This design was run with modified .lib files in place of the original ASAP7 PDK's. Gate delays, capacitances and power were changed (see the excerpt below), so these are not the results of the original ASAP7. The PDK's .lef, .gds and wire RC files are unchanged.

## src/rtl/count_connected_pkg.sv

```systemverilog
// Shared types for the connected-component counting pipeline: graph word width
// and the FIFO entry layout (graph word plus per-graph tag).
package count_connected_pkg;

  localparam int GRAPH_WIDTH     = 128;
  // The entry layout has a fixed tag field; feeders with narrower tags zero-extend into it.
  localparam int MAX_EXTRA_WIDTH = 32;

  typedef struct packed {
    logic [GRAPH_WIDTH-1:0]     graph;
    logic [MAX_EXTRA_WIDTH-1:0] extra;
  } graph_entry_t;

endpackage

```

## src/rtl/count_connected_input_feeder_if.sv

```systemverilog
// Producer/core-facing signal bundle of the input feeder. The slave modport is
// the feeder itself. The master modport is the environment that drives it.
interface count_connected_input_feeder_if
  import count_connected_pkg::*;
#(
  parameter int EXTRA_DATA_WIDTH = 10,
  parameter int FIFO_DEPTH       = 16
);

  logic [GRAPH_WIDTH-1:0]        writeGraph;
  logic [EXTRA_DATA_WIDTH-1:0]   writeExtra;
  logic                          writeValid;
  logic                          writeReady;
  logic                          request;
  logic [GRAPH_WIDTH-1:0]        graphOut;
  logic                          graphAvailable;
  logic [EXTRA_DATA_WIDTH-1:0]   extraDataOut;
  logic [$clog2(FIFO_DEPTH):0]   occupancy;

  modport slave (
    input  writeGraph, writeExtra, writeValid, request,
    output writeReady, graphOut, graphAvailable, extraDataOut, occupancy
  );

  modport master (
    output writeGraph, writeExtra, writeValid, request,
    input  writeReady, graphOut, graphAvailable, extraDataOut, occupancy
  );

endinterface

```

## src/rtl/count_connected_input_feeder_fifo.sv

```systemverilog
// feeder_fifo: graph-entry FIFO with block-RAM storage and a registered read port.
// writeReady is registered from the next occupancy, so it never depends on the pop input.
module feeder_fifo
  import count_connected_pkg::*;
#(
  parameter int DEPTH = 16
) (
  input  logic                   clk,
  input  logic                   rst,
  input  logic                   i_push_valid,
  input  graph_entry_t           i_push_entry,
  output logic                   o_ready,
  input  logic                   i_pop,
  output logic                   o_pop_fire,
  output graph_entry_t           o_rd_entry,
  output logic [$clog2(DEPTH):0] o_occupancy
);

  localparam int PTR_W = $clog2(DEPTH);
  localparam logic [PTR_W:0] FULL_COUNT = (PTR_W+1)'(DEPTH);

  graph_entry_t     r_mem [DEPTH];
  graph_entry_t     r_rd_entry;
  logic [PTR_W-1:0] r_wr_ptr;
  logic [PTR_W-1:0] r_rd_ptr;
  logic [PTR_W:0]   r_count;
  logic [PTR_W:0]   w_count_next;
  logic             r_ready;
  logic             w_push;
  logic             w_pop;

  // Pops look only at the registered count, so a same-cycle push is never bypassed.
  assign w_push = i_push_valid & r_ready;
  assign w_pop  = i_pop & (r_count != '0);

  always_comb begin
    w_count_next = r_count;
    case ({w_push, w_pop})
      2'b10:   w_count_next = r_count + 1'b1;
      2'b01:   w_count_next = r_count - 1'b1;
      default: w_count_next = r_count;
    endcase
  end

  always_ff @(posedge clk or posedge rst) begin
    if (rst) begin
      r_wr_ptr <= '0;
      r_rd_ptr <= '0;
      r_count  <= '0;
      r_ready  <= 1'b0;
    end else begin
      if (w_push) r_wr_ptr <= r_wr_ptr + 1'b1;
      if (w_pop)  r_rd_ptr <= r_rd_ptr + 1'b1;
      r_count <= w_count_next;
      r_ready <= (w_count_next != FULL_COUNT);
    end
  end

  always_ff @(posedge clk) begin
    if (w_push) r_mem[r_wr_ptr] <= i_push_entry;
  end

  always_ff @(posedge clk) begin
    if (w_pop) r_rd_entry <= r_mem[r_rd_ptr];
  end

  assign o_ready     = r_ready;
  assign o_pop_fire  = w_pop;
  assign o_rd_entry  = r_rd_entry;
  assign o_occupancy = r_count;

endmodule

```

## src/rtl/count_connected_input_feeder.sv

```systemverilog
// count_connected_input_feeder: buffers graphs and returns one DATA_IN_LATENCY cycles
// after each core request. Optional feature macro: STARVATION_COUNTER_EN (starvedCount output).
module count_connected_input_feeder
  import count_connected_pkg::*;
#(
  parameter int EXTRA_DATA_WIDTH = 10,
  parameter int DATA_IN_LATENCY  = 4,
  parameter int FIFO_DEPTH       = 16
) (
  input  logic        clk,
  input  logic        rst,
`ifdef STARVATION_COUNTER_EN
  output logic [31:0] starvedCount,
`endif
  count_connected_input_feeder_if.slave bus
);

  graph_entry_t                w_push_entry;
  graph_entry_t                w_rd_entry;
  logic                        w_write_ready;
  logic                        w_pop;
  logic [$clog2(FIFO_DEPTH):0] w_occupancy;

  always_comb begin
    w_push_entry       = '0;
    w_push_entry.graph = bus.writeGraph;
    w_push_entry.extra = MAX_EXTRA_WIDTH'(bus.writeExtra);
  end

  feeder_fifo #(
    .DEPTH (FIFO_DEPTH)
  ) u_fifo (
    .clk          (clk),
    .rst          (rst),
    .i_push_valid (bus.writeValid),
    .i_push_entry (w_push_entry),
    .o_ready      (w_write_ready),
    .i_pop        (bus.request),
    .o_pop_fire   (w_pop),
    .o_rd_entry   (w_rd_entry),
    .o_occupancy  (w_occupancy)
  );

  // Stage 1 is the RAM read register. Later stages carry data already zeroed when invalid.
  logic [DATA_IN_LATENCY:1] r_valid_pipe;
  graph_entry_t             r_entry_pipe [2:DATA_IN_LATENCY];

  always_ff @(posedge clk or posedge rst) begin
    if (rst) begin
      r_valid_pipe <= '0;
      for (int k = 2; k <= DATA_IN_LATENCY; k++) r_entry_pipe[k] <= '0;
    end else begin
      r_valid_pipe    <= {r_valid_pipe[DATA_IN_LATENCY-1:1], w_pop};
      r_entry_pipe[2] <= r_valid_pipe[1] ? w_rd_entry : '0;
      for (int k = 3; k <= DATA_IN_LATENCY; k++) r_entry_pipe[k] <= r_entry_pipe[k-1];
    end
  end

  assign bus.writeReady     = w_write_ready;
  assign bus.occupancy      = w_occupancy;
  assign bus.graphAvailable = r_valid_pipe[DATA_IN_LATENCY];
  assign bus.graphOut       = r_entry_pipe[DATA_IN_LATENCY].graph;
  assign bus.extraDataOut   = EXTRA_DATA_WIDTH'(r_entry_pipe[DATA_IN_LATENCY].extra);

`ifdef STARVATION_COUNTER_EN
  logic [31:0] r_starved_count;

  always_ff @(posedge clk or posedge rst) begin
    if (rst) begin
      r_starved_count <= '0;
    end else if (bus.request && (w_occupancy == '0) && (r_starved_count != '1)) begin
      r_starved_count <= r_starved_count + 1'b1;
    end
  end

  assign starvedCount = r_starved_count;
`endif

endmodule

```

## src/flat_wrapper.sv

```systemverilog
// flat-port wrapper written by rule: the top's interface ports become plain ports
module count_connected_input_feeder_flat import count_connected_pkg::*;
#(
  parameter int EXTRA_DATA_WIDTH = 10,
  parameter int DATA_IN_LATENCY  = 4,
  parameter int FIFO_DEPTH       = 16
)
  (clk, rst, bus_writeGraph, bus_writeExtra, bus_writeValid, bus_request, bus_writeReady, bus_graphOut, bus_graphAvailable, bus_extraDataOut, bus_occupancy);
  count_connected_input_feeder_if #(.EXTRA_DATA_WIDTH(EXTRA_DATA_WIDTH), .FIFO_DEPTH(FIFO_DEPTH)) bus_i ();
  input  logic clk;
  input  logic rst;
  input wire logic [$bits(bus_i.writeGraph)-1:0] bus_writeGraph;
  input wire logic [$bits(bus_i.writeExtra)-1:0] bus_writeExtra;
  input wire logic [$bits(bus_i.writeValid)-1:0] bus_writeValid;
  input wire logic [$bits(bus_i.request)-1:0] bus_request;
  output wire logic [$bits(bus_i.writeReady)-1:0] bus_writeReady;
  output wire logic [$bits(bus_i.graphOut)-1:0] bus_graphOut;
  output wire logic [$bits(bus_i.graphAvailable)-1:0] bus_graphAvailable;
  output wire logic [$bits(bus_i.extraDataOut)-1:0] bus_extraDataOut;
  output wire logic [$bits(bus_i.occupancy)-1:0] bus_occupancy;
  assign bus_i.writeGraph = bus_writeGraph;
  assign bus_i.writeExtra = bus_writeExtra;
  assign bus_i.writeValid = bus_writeValid;
  assign bus_i.request = bus_request;
  assign bus_writeReady = bus_i.writeReady;
  assign bus_graphOut = bus_i.graphOut;
  assign bus_graphAvailable = bus_i.graphAvailable;
  assign bus_extraDataOut = bus_i.extraDataOut;
  assign bus_occupancy = bus_i.occupancy;
  count_connected_input_feeder #(.EXTRA_DATA_WIDTH(EXTRA_DATA_WIDTH), .DATA_IN_LATENCY(DATA_IN_LATENCY), .FIFO_DEPTH(FIFO_DEPTH)) u_core (.clk(clk), .rst(rst), .bus(bus_i));
endmodule
```

## config.mk

```make
export PLATFORM = asap7
export DESIGN_NAME = count_connected_input_feeder_flat
export DESIGN_NICKNAME = d
export VERILOG_FILES = /design/src/rtl/count_connected_pkg.sv /design/src/rtl/count_connected_input_feeder_if.sv /design/src/rtl/count_connected_input_feeder_fifo.sv /design/src/rtl/count_connected_input_feeder.sv /design/src/flat_wrapper.sv
export SDC_FILE = /design/constraint.sdc
export NUM_CORES = 2
export LEC_CHECK = 0
export ABC_AREA = 1
export BC_NLDM_LIB_FILES = /design/modified/asap7sc7p5t_AO_RVT_FF_nldm_211120.lib /design/modified/asap7sc7p5t_INVBUF_RVT_FF_nldm_220122.lib /design/modified/asap7sc7p5t_OA_RVT_FF_nldm_211120.lib /design/modified/asap7sc7p5t_SIMPLE_RVT_FF_nldm_211120.lib /design/modified/asap7sc7p5t_SEQ_RVT_FF_nldm_220123.lib
export BUFFER_PORTS_ARGS = -buffer_cell BUFx2_ASAP7_75t_R
export CORE_ASPECT_RATIO = 0.75
export CORE_MARGIN = 1
export CORE_UTILIZATION = 55
export CORNER = BC
export DETAILED_ROUTE_END_ITERATION = 10
export PLACE_DENSITY_LB_ADDON = 0.1
export SYNTH_ARGS = -nofsm -noshare
export SYNTH_HDL_FRONTEND = slang
export SYNTH_SLANG_ARGS = --single-unit
```

## constraint.sdc

```tcl
# times in ps, capacitances in fF
create_clock -name clk -period 1120 [get_ports clk]
set_input_delay 112 -clock clk [delete_from_list [all_inputs] [get_ports clk]]
set_output_delay 112 -clock clk [all_outputs]
set_load 3 [all_outputs]
```

## asap7_excerpts/config.mk

```make
# From asap7/config.mk (excerpt)
# A value set with ?= is a default, which the design's own settings replace.
export DONT_USE_CELLS          = *x1p*_ASAP7* *xp*_ASAP7*
export DONT_USE_CELLS          += SDF* ICG*
export IO_PLACER_H             ?= M4
export IO_PLACER_V             ?= M5
export PLACE_DENSITY ?= 0.60
export MIN_ROUTING_LAYER       ?= M2
export MIN_CLK_ROUTING_LAYER   ?= M4
export MAX_ROUTING_LAYER       ?= M7
```

## asap7_excerpts/tech.lef

```lef
# From asap7/lef/asap7_tech_1x_201209.lef (excerpt)
LAYER M1
  TYPE ROUTING ;
  DIRECTION VERTICAL ;
  PITCH 0.036 ;
  WIDTH 0.018 ;
END M1
LAYER M2
  TYPE ROUTING ;
  DIRECTION HORIZONTAL ;
  WIDTH 0.018 ;
  PITCH 0.045 0.036 ;
END M2
LAYER M3
  TYPE ROUTING ;
  DIRECTION VERTICAL ;
  PITCH 0.036 ;
  WIDTH 0.018 ;
END M3
LAYER M4
  TYPE ROUTING ;
  DIRECTION HORIZONTAL ;
  PITCH 0.048 ;
  WIDTH 0.024 ;
END M4
LAYER M5
  TYPE ROUTING ;
  DIRECTION VERTICAL ;
  PITCH 0.048 ;
  WIDTH 0.024 ;
END M5
LAYER M6
  TYPE ROUTING ;
  DIRECTION HORIZONTAL ;
  PITCH 0.064 ;
  WIDTH 0.032 ;
END M6
LAYER M7
  TYPE ROUTING ;
  DIRECTION VERTICAL ;
  PITCH 0.064 ;
  WIDTH 0.032 ;
  TYPE ROUTING ;
  DIRECTION VERTICAL ;
END M7
# From asap7/lef/asap7sc7p5t_28_R_1x_220121a.lef (excerpt)
SITE asap7sc7p5t
  CLASS CORE ;
  SIZE 0.054 BY 0.270 ;
END asap7sc7p5t
```

## asap7_excerpts/setRC.tcl

```tcl
# From asap7/setRC.tcl (excerpt)
# Resistance in kohm and capacitance in fF, per um of wire. Final timing uses extracted values instead.
set_layer_rc -layer M2 -resistance 4.62311E-02 -capacitance 1.84542E-01
set_layer_rc -layer M3 -resistance 3.63251E-02 -capacitance 1.53955E-01
set_layer_rc -layer M4 -resistance 2.03083E-02 -capacitance 1.89434E-01
set_layer_rc -layer M5 -resistance 1.93005E-02 -capacitance 1.71593E-01
set_layer_rc -layer M6 -resistance 1.18619E-02 -capacitance 1.76146E-01
set_layer_rc -layer M7 -resistance 1.25311E-02 -capacitance 1.47030E-01
set_wire_rc -signal -resistance 3.23151E-02 -capacitance 1.73323E-01
set_wire_rc -clock -resistance 5.13971E-02 -capacitance 1.44549E-01
```

## asap7_excerpts/modified/cells.lib

```liberty
/* Modified .lib (not the original ASAP7 values) */
/* Excerpt of the modified library that the flow read. It holds, for a selection of cell families,
   the type with the most instances after synthesis. Some cells of the worst setup path after layout
   are included. Some of that path's arcs have their delay table, with only the index points near
   the path's slews and loads. Of an arc's conditions, only those that set its delay on the path are
   kept. Further tables are examples, with their first few index points only. Units and nominal
   conditions, the same in each file, are given once. Other cells, attributes and tables are
   omitted. */
/* /design/modified/asap7sc7p5t_AO_RVT_FF_nldm_211120.lib (modified) */
library (asap7sc7p5t_AO_RVT_FF_nldm_211120) {
  delay_model : table_lookup;
  capacitive_load_unit (1,ff);
  leakage_power_unit : "1pW";
  time_unit : "1ps";
  voltage_unit : "1V";
  nom_voltage : 0.77;
  lu_table_template (delay_template_7x7_x1) {
    variable_1 : input_net_transition;
    variable_2 : total_output_net_capacitance;
  }
  power_lut_template (power_template_7x7_x1) {
    variable_1 : input_transition_time;
    variable_2 : total_output_net_capacitance;
  }
  cell (AO21x1_ASAP7_75t_R) {
    area : 0.08748;
    leakage_power () {
      value : 49.2091;
    }
    pin (Y) {
      direction : output;
      function : "(A1 * A2) + (B)";
      timing () {
        related_pin : "B";
        timing_sense : positive_unate;
        timing_type : combinational;
        when : "(!A1 * A2)";
        cell_fall (delay_template_7x7_x1) {
          index_1 ("10, 20, 40");
          index_2 ("0.72, 1.44");
          values ( \
            "10.9485, 12.4341", \
            "12.3687, 13.8691", \
            "14.5619, 16.1195" \
          );
        }
      }
      internal_power () {
        related_pin : "B";
        when : "(!A1 * !A2)";
        rise_power (power_template_7x7_x1) {
          index_1 ("5, 10, 20");
          index_2 ("0.72, 1.44, 2.88");
          values ( \
            "0.134528, 0.140857, 0.146345", \
            "0.128069, 0.133276, 0.138957", \
            "0.124286, 0.129007, 0.135006" \
          );
        }
      }
    }
    pin (A1) {
      direction : input;
      capacitance : 0.613808;
    }
    pin (A2) {
      direction : input;
      capacitance : 0.627831;
    }
    pin (B) {
      direction : input;
      capacitance : 0.628118;
    }
  }
}
/* /design/modified/asap7sc7p5t_INVBUF_RVT_FF_nldm_220122.lib (modified) */
library (asap7sc7p5t_INVBUF_RVT_FF_nldm_211120) {
  lu_table_template (delay_template_7x7_x1) {
    variable_1 : input_net_transition;
    variable_2 : total_output_net_capacitance;
  }
  cell (BUFx2_ASAP7_75t_R) {
    area : 0.0729;
    leakage_power () {
      value : 60.885;
    }
    pin (Y) {
      direction : output;
      function : "A";
    }
    pin (A) {
      direction : input;
      capacitance : 0.605894;
    }
  }
  cell (BUFx6f_ASAP7_75t_R) {
    area : 0.1458;
    pin (Y) {
      direction : output;
      function : "A";
      timing () {
        related_pin : "A";
        timing_sense : positive_unate;
        timing_type : combinational;
        cell_rise (delay_template_7x7_x1) {
          index_1 ("40, 80, 160, 320");
          index_2 ("46.08, 92.16, 184.32");
          values ( \
            "35.4955, 54.1944, 91.4841", \
            "39.627, 58.4207, 95.8077", \
            "45.099, 63.7775, 101.13", \
            "51.583, 70.0165, 107.459" \
          );
        }
      }
    }
    pin (A) {
      direction : input;
      capacitance : 1.39982;
    }
  }
  cell (INVx1_ASAP7_75t_R) {
    area : 0.04374;
    leakage_power () {
      value : 29.0284;
    }
    pin (Y) {
      direction : output;
      function : "!A";
    }
    pin (A) {
      direction : input;
      capacitance : 0.765762;
    }
  }
  cell (INVx2_ASAP7_75t_R) {
    area : 0.05832;
    pin (Y) {
      direction : output;
      function : "!A";
      timing () {
        related_pin : "A";
        timing_sense : negative_unate;
        timing_type : combinational;
        cell_fall (delay_template_7x7_x1) {
          index_1 ("20, 40");
          index_2 ("1.44, 2.88");
          values ( \
            "7.44951, 10.4364", \
            "9.3489, 13.3855" \
          );
        }
      }
    }
    pin (A) {
      direction : input;
      capacitance : 1.4789;
    }
  }
}
/* /design/modified/asap7sc7p5t_OA_RVT_FF_nldm_211120.lib (modified) */
library (asap7sc7p5t_OA_RVT_FF_nldm_211120) {
  lu_table_template (delay_template_7x7_x1) {
    variable_1 : input_net_transition;
    variable_2 : total_output_net_capacitance;
  }
  power_lut_template (power_template_7x7_x1) {
    variable_1 : input_transition_time;
    variable_2 : total_output_net_capacitance;
  }
  cell (OA21x2_ASAP7_75t_R) {
    area : 0.10206;
    leakage_power () {
      value : 69.8519;
    }
    pin (Y) {
      direction : output;
      function : "(A1 * B) + (A2 * B)";
      timing () {
        related_pin : "A1";
        timing_sense : positive_unate;
        timing_type : combinational;
        cell_rise (delay_template_7x7_x1) {
          index_1 ("5, 10, 20");
          index_2 ("1.44, 2.88, 5.76");
          values ( \
            "15.4645, 17.9666, 22.2526", \
            "16.9095, 19.4122, 23.6948", \
            "19.68, 22.1569, 26.4308" \
          );
        }
      }
      internal_power () {
        related_pin : "B";
        when : "(!A1 * A2)";
        rise_power (power_template_7x7_x1) {
          index_1 ("5, 10");
          index_2 ("1.44, 2.88");
          values ( \
            "0.256476, 0.268345", \
            "0.249507, 0.260588" \
          );
        }
      }
    }
    pin (A1) {
      direction : input;
      capacitance : 0.575072;
    }
    pin (A2) {
      direction : input;
      capacitance : 0.603096;
    }
    pin (B) {
      direction : input;
      capacitance : 0.591779;
    }
  }
}
/* /design/modified/asap7sc7p5t_SIMPLE_RVT_FF_nldm_211120.lib (modified) */
library (asap7sc7p5t_SIMPLE_RVT_FF_nldm_250407) {
  lu_table_template (delay_template_7x7) {
    variable_1 : input_net_transition;
    variable_2 : total_output_net_capacitance;
  }
  cell (AND2x2_ASAP7_75t_R) {
    area : 0.08748;
    cell_leakage_power : 62.1449;
    leakage_power () {
      value : 62.1449;
    }
    pin (Y) {
      direction : output;
      function : "(A * B)";
    }
    pin (A) {
      direction : input;
      capacitance : 0.554216;
    }
    pin (B) {
      direction : input;
      capacitance : 0.565471;
    }
  }
  cell (AND2x6_ASAP7_75t_R) {
    area : 0.17496;
    pin (Y) {
      direction : output;
      function : "(A * B)";
      timing () {
        related_pin : "A";
        timing_sense : positive_unate;
        timing_type : combinational;
        cell_fall (delay_template_7x7) {
          index_1 ("5, 10, 20");
          index_2 ("46.08, 92.16");
          values ( \
            "38.6325, 58.3862", \
            "40.5198, 60.2724", \
            "44.2648, 64.0277" \
          );
        }
      }
    }
    pin (A) {
      direction : input;
      capacitance : 1.10547;
    }
    pin (B) {
      direction : input;
      capacitance : 1.06515;
    }
  }
  cell (FAx1_ASAP7_75t_R) {
    area : 0.20412;
    cell_leakage_power : 113.435;
    leakage_power () {
      value : 113.435;
    }
    pin (CON) {
      direction : output;
      function : "(!A * !B) + (!A * !CI) + (!B * !CI)";
      timing () {
        related_pin : "A";
        timing_sense : negative_unate;
        timing_type : combinational;
        cell_rise (delay_template_7x7) {
          index_1 ("5, 10");
          index_2 ("0.72, 1.44");
          values ( \
            "8.56812, 10.8739", \
            "9.39424, 11.7077" \
          );
        }
      }
    }
    pin (SN) {
      direction : output;
      function : "(A * B * !CI) + (A * !B * CI) + (!A * B * CI) + (!A * !B * !CI)";
    }
    pin (A) {
      direction : input;
      capacitance : 2.41107;
    }
    pin (B) {
      direction : input;
      capacitance : 2.64554;
    }
    pin (CI) {
      direction : input;
      capacitance : 1.94852;
    }
  }
  cell (NAND2x1_ASAP7_75t_R) {
    area : 0.08748;
    cell_leakage_power : 72.2926;
    leakage_power () {
      value : 72.2926;
    }
    pin (Y) {
      direction : output;
      function : "(!A) + (!B)";
    }
    pin (A) {
      direction : input;
      capacitance : 1.41346;
    }
    pin (B) {
      direction : input;
      capacitance : 1.41552;
    }
  }
  cell (NAND2x2_ASAP7_75t_R) {
    area : 0.1458;
    pin (Y) {
      direction : output;
      function : "(!A) + (!B)";
      timing () {
        related_pin : "B";
        timing_sense : negative_unate;
        timing_type : combinational;
        cell_rise (delay_template_7x7) {
          index_1 ("80, 160, 320");
          index_2 ("23.04, 46.08, 92.16");
          values ( \
            "53.3746, 80.3138, 133.291", \
            "71.8733, 104.368, 158.048", \
            "98.4014, 141.274, 206.22" \
          );
        }
      }
    }
    pin (A) {
      direction : input;
      capacitance : 2.74981;
    }
    pin (B) {
      direction : input;
      capacitance : 2.91051;
    }
  }
  cell (NOR2x1_ASAP7_75t_R) {
    area : 0.08748;
    cell_leakage_power : 49.5427;
    leakage_power () {
      value : 49.5427;
    }
    pin (Y) {
      direction : output;
      function : "(!A * !B)";
    }
    pin (A) {
      direction : input;
      capacitance : 1.38359;
    }
    pin (B) {
      direction : input;
      capacitance : 1.40232;
    }
  }
  cell (NOR2x2_ASAP7_75t_R) {
    area : 0.1458;
    pin (Y) {
      direction : output;
      function : "(!A * !B)";
      timing () {
        related_pin : "B";
        timing_sense : negative_unate;
        timing_type : combinational;
        cell_fall (delay_template_7x7) {
          index_1 ("20, 40");
          index_2 ("1.44, 2.88, 5.76");
          values ( \
            "7.59474, 9.82005, 13.3848", \
            "9.55987, 12.4526, 17.113" \
          );
        }
      }
    }
    pin (A) {
      direction : input;
      capacitance : 2.67755;
    }
    pin (B) {
      direction : input;
      capacitance : 2.82776;
    }
  }
  cell (TIEHIx1_ASAP7_75t_R) {
    area : 0.04374;
    cell_leakage_power : 0.743768;
    leakage_power () {
      value : 0.743768;
    }
    pin (H) {
      direction : output;
      function : "1";
    }
  }
  cell (XOR2x2_ASAP7_75t_R) {
    area : 0.16038;
    cell_leakage_power : 126.176;
    leakage_power () {
      value : 126.176;
    }
    pin (Y) {
      direction : output;
      function : "(A * !B) + (!A * B)";
      timing () {
        related_pin : "A";
        timing_sense : non_unate;
        timing_type : combinational;
        cell_rise (delay_template_7x7) {
          index_1 ("5, 10, 20");
          index_2 ("1.44, 2.88");
          values ( \
            "19.7156, 21.9221", \
            "20.9679, 23.178", \
            "23.1459, 25.3578" \
          );
        }
      }
    }
    pin (A) {
      direction : input;
      capacitance : 1.31449;
    }
    pin (B) {
      direction : input;
      capacitance : 1.4279;
    }
  }
}
/* /design/modified/asap7sc7p5t_SEQ_RVT_FF_nldm_220123.lib (modified) */
library (asap7sc7p5t_SEQ_RVT_FF_nldm_220123) {
  lu_table_template (delay_template_7x7) {
    variable_1 : input_net_transition;
    variable_2 : total_output_net_capacitance;
  }
  power_lut_template (passive_power_template_7x1) {
    variable_1 : input_transition_time;
  }
  cell (DFFASRHQNx1_ASAP7_75t_R) {
    area : 0.37908;
    pin (QN) {
      direction : output;
      function : "IQN";
      timing () {
        related_pin : "CLK";
        timing_sense : non_unate;
        timing_type : rising_edge;
        cell_rise (delay_template_7x7) {
          index_1 ("10, 20");
          index_2 ("0.72, 1.44, 2.88");
          values ( \
            "42.6895, 46.6211, 53.0951", \
            "45.6951, 49.6272, 56.1006" \
          );
        }
      }
    }
    pin (CLK) {
      direction : input;
      capacitance : 0.578625;
    }
    pin (D) {
      direction : input;
      capacitance : 0.716943;
    }
    pin (RESETN) {
      direction : input;
      capacitance : 0.923345;
    }
    pin (SETN) {
      direction : input;
      capacitance : 1.33913;
    }
    ff (IQN,IQNN) {
      clear : "!SETN";
      clocked_on : "CLK";
      next_state : "!D";
      preset : "!RESETN";
    }
  }
  cell (DFFHQNx1_ASAP7_75t_R) {
    area : 0.2916;
    leakage_power () {
      value : 140.149;
    }
    pin (QN) {
      direction : output;
      function : "IQN";
    }
    pin (CLK) {
      direction : input;
      capacitance : 0.600311;
      internal_power () {
        when : "(!D * !QN)";
        fall_power (passive_power_template_7x1) {
          index_1 ("5, 10");
          values ( \
            "1.06571, 1.05711" \
          );
        }
      }
    }
    pin (D) {
      direction : input;
      capacitance : 0.714552;
    }
    ff (IQN,IQNN) {
      clocked_on : "CLK";
      next_state : "!D";
    }
  }
}
```

(results with the modified .lib)
## Word level (Yosys, flattened, before mapping)

Memories as Yosys holds them, arrays and structs flattened. A register that Yosys moved wholly into a read port is not among the register bits.
Cells that the tools add are included.

| word-level totals | value |
|---|---|
| flip-flop bits (word level) | 464 |
| latch bits | 0 |
| bits in writable memories | 2208 |
| ROM bits | 0 |
| bits of input ports | 142 |
| output and inout bits | 145 |
| word-level logic and storage cells | 27 |
| memories kept | 1 |

| cells by class | value |
|---|---|
| $add $sub $neg | 4 |
| $mul | 0 |
| divide/modulo/power cells | 0 |
| magnitude comparators | 0 |
| equality and inequality tests | 3 |
| shifts and indexed selects | 0 |
| mux-type cells | 4 |
| bitwise operators | 2 |
| reductions and logical operators | 1 |

Memories:

| name | depth | bits a word | rd ports | clocked after memory_dff | wr ports | line | source |
|---|---|---|---|---|---|---|---|
| u_core.u_fifo.r_mem | 16 | 138 | 1 | 1 | 1 | count_connected_input_feeder_fifo.sv:22 | `graph_entry_t r_mem [DEPTH];` |

Operators with widths:

| cell | number |
|---|---|
| 160-bit 2-to-1 mux | 1 |
| 5-bit one-hot mux with 2 select lines | 1 |
| 4-bit by 1-bit adder with 4-bit output, second input constant | 2 |
| 5-bit by 1-bit adder with 5-bit output, second input constant | 1 |
| 5-bit inequality test, second input constant | 1 |
| 5-bit nonzero test | 1 |
| 5-bit by 1-bit subtractor with 5-bit output, second input constant | 1 |
| 1-bit bitwise AND | 2 |
| 2-bit by 1-bit equality test with 1-bit output, second input constant | 1 |
| 2-bit equality test, second input constant | 1 |
| 1-bit 2-to-1 mux | 2 |

## Longest topological paths before layout

| depth | value |
|---|---|
| depth in word-level cells | 5 |
| gate-level depth with buffers | 15 |
| gate-level depth less buffers | 13 |

## Cells and area by module

A second synthesis with hierarchy kept.

| unflattened totals | value |
|---|---|
| cells, all modules | 15394 |
| area, all modules | 2033.954 um^2 |

By module, submodules not included:

| module | instances | cells an instance | area an instance (um^2) |
|---|---|---|---|
| feeder_fifo | 1 | 14125 | 1819.584 |
| count_connected_input_feeder | 1 | 1269 | 214.370 |

## Worst setup path before layout

No wires, ideal clock.

| timing | value |
|---|---|
| path kind | in2reg |
| start point | input port bus_request |
| end point | register u_core.u_fifo.r_ready, in the netlist u_core.u_fifo.o_ready |
| data arrival time | 290.6 ps |
| required time | 1103.5 ps |
| setup slack | 812.9 ps |
| stages on the path | 13 |
| cells stage by stage | INVx1 AOI21x1 BUFx2 NAND2x1 INVx1 FAx1 INVx1 FAx1 XNOR2x2 AO21x1 AOI22x1 AOI21x1 NAND2x1 |

| on the way | value |
|---|---|
| word-level cells in the longest chain between the ends | 4 |

Ends and longest elaborated chain:

| item | line | source |
|---|---|---|
| start: declaration | flat_wrapper.sv:15 | `input wire logic [$bits(bus_i.request)-1:0] bus_request;` |
| 1-bit bitwise AND * | count_connected_input_feeder_fifo.sv:34 | `assign w_pop = i_pop & (r_count != '0);` |
| 2-bit by 1-bit equality test with 1-bit output or 2-bit equality test (tied branches) | count_connected_input_feeder_fifo.sv:38 | `case ({w_push, w_pop})` |
| 5-bit one-hot mux with 2 select lines * | count_connected_input_feeder_fifo.sv:38 |  |
| via u_core.u_fifo.w_count_next[3] | count_connected_input_feeder_fifo.sv:27 | `logic [PTR_W:0] w_count_next;` |
| 5-bit inequality test * | count_connected_input_feeder_fifo.sv:55 | `r_ready <= (w_count_next != FULL_COUNT);` |
| end signal: assignment | count_connected_input_feeder_fifo.sv:55 |  |
| end: declaration | count_connected_input_feeder_fifo.sv:28 | `logic r_ready;` |

The timed path passes the listed nets; every way through them passes the cells marked *.
A chain may end at the register's enable or synchronous reset.

## Final worst setup path

| timing | value |
|---|---|
| start point | register u_core.u_fifo.r_ready, in the netlist u_core.u_fifo.o_ready |
| end point | memory u_core.u_fifo.r_mem[3][90] (netlist name) |

| on the way | value |
|---|---|
| word-level cells in the longest chain between the ends | 3 |

Ends and longest elaborated chain:

| item | line | source |
|---|---|---|
| 1-bit bitwise AND | count_connected_input_feeder_fifo.sv:33 | `assign w_push = i_push_valid & r_ready;` |
| 1-bit 2-to-1 mux | count_connected_input_feeder_fifo.sv:60 | `if (w_push) r_mem[r_wr_ptr] <= i_push_entry;` |
| 1-bit 2-to-1 mux (not written as such) | count_connected_input_feeder_fifo.sv:60 |  |
| end: declaration | count_connected_input_feeder_fifo.sv:22 |  |

No other way between the ends.

## The excerpt's cells in the synthesized netlist

Cells by type:

| cell type | number | area of all instances (um^2) |
|---|---|---|
| AO21x1 | 3226 | 282.210 |
| DFFHQNx1 | 2346 | 684.094 |
| OA21x2 | 1238 | 126.350 |
| NAND2x1 | 1215 | 106.288 |
| BUFx2 | 1171 | 85.366 |
| INVx1 | 1029 | 45.008 |
| NOR2x1 | 790 | 69.109 |
| DFFASRHQNx1 | 432 | 163.763 |
| AND2x2 | 154 | 13.472 |
| BUFx6f | 14 | 2.041 |
| XOR2x2 | 7 | 1.123 |
| NAND2x2 | 6 | 0.875 |
| FAx1 | 2 | 0.408 |
| NOR2x2 | 1 | 0.146 |
| INVx2 | 1 | 0.058 |
| TIEHIx1 | 1 | 0.044 |
| other types (15) | 1533 | 184.874 |
| total | 13166 | 1765.230 |

## Worst setup path after layout, arc by arc

With extracted wires. A load is pins plus wire; the timer also models wire resistance, so a delay can differ from the table's value at that load.

| start of the path | value |
|---|---|
| path kind | reg2reg |
| clock arrival at the launching flip-flop | 90.4 ps |

Arc by arc:

| cell type | timing arc | edge in and out | wire delay to the input (ps) | slew at the input (ps) | load (fF) | cell delay (ps) |
|---|---|---|---|---|---|---|
| DFFASRHQNx1 | CLK->QN | rise->rise | 0.0 | 13.8 | 1.49 | 48.0 |
| INVx2 | A->Y | rise->fall | 0.1 | 20.7 | 1.85 | 8.3 |
| AND2x4 | A->Y | fall->fall | 0.1 | 10.2 | 12.94 | 21.9 |
| INVx4 | A->Y | fall->rise | 4.0 | 26.6 | 12.02 | 17.9 |
| NOR2x2 | B->Y | rise->fall | 4.8 | 29.9 | 3.72 | 12.2 |
| AND2x6 | A->Y | fall->fall | 0.1 | 18.8 | 61.33 | 32.6 |
| BUFx3 | A->Y | fall->fall | 65.3 | 208.2 | 59.06 | 68.2 |
| NAND2x2 | B->Y | fall->rise | 28.9 | 133.7 | 36.25 | 77.9 |
| BUFx3 | A->Y | rise->rise | 13.6 | 133.2 | 53.62 | 56.0 |
| BUFx6f | A->Y | rise->rise | 12.6 | 117.3 | 88.01 | 39.3 |
| NOR2x1 | B->Y | rise->fall | 41.5 | 151.9 | 0.71 | 15.1 |
| AO21x1 | B->Y | fall->fall | 0.1 | 20.9 | 1.07 | 13.1 |

| end of the path | value |
|---|---|
| data arrival time | 672.0 ps |
| required time | 1202.8 ps |
| setup slack | 530.7 ps |

(results with the modified .lib)
==> summary.txt <==
Placement
  • Port bufs: 286
  • Final HPWL DP: 22,300 um
  • Gpl congestion: 0.556

Timing
  • Pins Over Slew Limit: 250
  • Worst hold margin: 25.5 ps
  • Max_slew headroom: -0.472
  • Fmax: 1700 MHz
  • Actual slew at the worst max-slew pin: 471 ps
  • Setup TNS: 0 ps
  • Hold Violations, Final: 0
  • Min Tclk post-route: 589 ps
  • Final Cycle Share: 0.526
  • # setup viols final: 0
  • Layout Skew: 10.8 ps
  • RSZ-0062 raised after global routing: no

Clock tree
  • Clock Sinks: 2,778
  • CTS tree: built
  • Htree depth: 4
  • Post_cts resized: 0
  • Worst skew pair latency: 95 ps
  • Cts hold-fix bufs: 0
  • Number of CTS-inserted buffers: 148
  • Post-CTS Repair Setup Buffers: 0
  • CTS Buffer Depth: 4
  • Clock tree root driver cell: BUFx16f
  • Clk slew on worst S/H paths: 21 ps

Synthesis
  • Yosys top cell area share: 0.388
  • Avg Cell Area, Syn: 0.134 um2
  • Mapped cell area: 1770 um2
  • Cell accounting for the most synthesized area: DFFHQNx1
  • Post-synth top cells: 3,226 x AO21x1, 2,346 x DFFHQNx1, 1,238 x OA21x2
  • Top_reg_cell synth: DFFHQNx1
  • Seq/Total Area, Yosys: 0.480
  • Synthesized flop and latch total: 2,778
  • Cell count after synthesis: 13.2k
  • Post-synth ARST share: 0.156
  • Ranking of synthesized cells by area: DFFHQNx1 39%, AO21x1 16%, DFFASRHQNx1 9.3%
  • Netlist cell types: 31
  • Most frequent cell after synthesis: AO21x1
  • Yosys warning count: 1

Routing
  • Routed wl M4: 4720 um
  • Wl on M2: 16,700 um
  • Total Wirelength: 42,100 um
  • Drt wl/cell: 3.12 um
  • Remaining DRCs: 0
  • Vias per std cell: 8.73
  • Routed vias: 118k
  • Drt pass-1 iters: 5
  • DRT antenna net count: 0
  • M3 WL: 19,800 um
  • 1st-iter DRT viols: 2,785

Flow run
  • Max-cap violations: 0

Floorplan
  • Row cnt: 181
  • Starting Density: 0.553
  • Top Ports: 287
  • Chip height: 51.1 um
  • Core Area: 3190 um2
  • Die ar.: 3440 um2
  • Die extent in x: 67.4 um

Critical path
  • CP Buf/Inv Count: 5
  • WP data required: 1203 ps
  • Critical Path AT: 672 ps
  • Crit Path Max Fanout: 67
  • Cell family with most CP delay: buffers and inverters
  • R2R Setup Slk: 531 ps
  • CP peak stage delay: 78 ps
  • Crit-path cells: INVx2, AND2x4, INVx4, NOR2x2, AND2x6, BUFx3, NAND2x2, BUFx3, BUFx6f, NOR2x1, AO21x1
  • Crit-path most repeated cell: BUFx3
  • Critical-path top delay cell: NAND2x2
  • Critical path class: flip-flop to flip-flop
  • CP Capture Type: flip-flop
  • Critical Path Start Type: flip-flop

Global routing
  • First-pass GRT wire length: 62,000 um
  • Vias in the first global route: 103k
  • Largest net degree at the start of global routing: 155
  • Grt total ovfl: 0
  • Tot GR Track Use: 0.142

Finish
  • Share of cells above drive strength 1: 0.164
  • Area Overhead vs Synth: 2.77%
  • Fill count: 16.0k
  • Nets@finish: 13.0k
  • Diodes inserted: 0

Pwr
  • Worst VDD drop: 0.00614 V
  • Pwr Density: 14,100 nW/um2
  • Leakage power total: 0.769 uW

Hold path
  • Hold Crit Class: flip-flop to flip-flop

Status
  • Violated checks: slew limit
  • Status: finished, violations left
-- final timing paths --
check,to,startpoint,cells past startpoint
setup / recovery,u_core.u_fifo.r_mem[3][90],u_core.u_fifo.o_ready,11
hold / removal,u_core.r_entry_pipe[221],u_core.r_entry_pipe[381],1
setup reg to reg,u_core.u_fifo.r_mem[3][90],u_core.u_fifo.o_ready,11
hold reg to reg,u_core.r_entry_pipe[221],u_core.r_entry_pipe[381],1
max in group asynchronous,u_core.r_entry_pipe[257],rst,4
min in group asynchronous,u_core.r_entry_pipe[445],rst,2
-- state kept, by name (all words and copies together), names as in the netlist --
register / cells
u_core.u_fifo.r_mem: 2208
u_core.r_entry_pipe: 276
u_core.u_fifo.r_wr_ptr: 4
u_core.u_fifo.o_rd_entry: 138
u_core.bus.graphOut: 128
u_core.u_fifo.o_ready: 1
u_core.r_valid_pipe: 4
u_core.u_fifo.r_rd_ptr: 4
u_core.u_fifo.o_occupancy: 5
u_core.bus.extraDataOut: 10
-- per-stage QoR --
stage	util	power [uW]	setup slack, ps	instances	cell area [um2]
after floorplan	-	20200	3.82	13597	1780
after global placement	0.544	20900	531	13245	1740
after detailed placement	0.544	21000	542	13247	1740
after CTS	0.568	25300	570	13504	1810
after global routing	0.568	26000	535	13509	1810
final	0.568	25500	531	13509	1810
-- metal layers --
metal / global-route usage / share of wire
M7: 0 / 0
M6: 0 / 0.000047
M5: 0.0193 / 0.020
M4: 0.0283 / 0.11
M3: 0.283 / 0.47
M2: 0.364 / 0.40
-- placed cells by master, fill, tap and decap left out, types with 16 or more instances in the layout --
master / instances
AO21x1: 3226
DFFHQNx1: 2346
OA21x2: 1238
NAND2x1: 1205
INVx1: 1029
OAI21x1: 902
NOR2x1: 786
DFFASRHQNx1: 432
TIEHIx1: 432
BUFx2: 303
AOI21x1: 206
AOI22x1: 189
AND2x2: 152
BUFx24: 135
BUFx3: 75
BUFx6f: 70
AO221x1: 60
INVx3: 28
BUFx16f: 26
INVx2: 22
BUFx4f: 17
NAND2x2: 16
-- final cells by class --
type / instances / area, um2 / share of cell area
sequential: 2778 / 848 / 0.467
multi-input combinational: 8031 / 773 / 0.426
clock buffer: 201 / 70.4 / 0.0388
inverter: 1031 / 45.3 / 0.0250
timing repair buffer: 435 / 39.4 / 0.0217
tie: 432 / 18.9 / 0.0104
tap: 545 / 15.9 / 0.00876
clock inverter: 56 / 3.75 / 0.00207
-- kinds of logic after synthesis --
kind of cell	count (synthesis)	synth area share
AO/OA/AOI/OAI	5840	0.327
flip-flops	2778	0.480
buffers and inverters	2356	0.0825
AND/OR/NAND/NOR	2180	0.109
XOR/XNOR	9	0.000818
adder cells (fa/ha/maj)	2	0.000231
other	1	0.0000248
-- power by group --
| group | switching [uW] | internal (uW) |
|---|---|---|
| clock network | 1470 | 2960 |
| registers | 1170 | 10100 |
| logic | 4590 | 5220 |
| total | 7230 | 18300 |
Power figures use the tool's default switching activity.
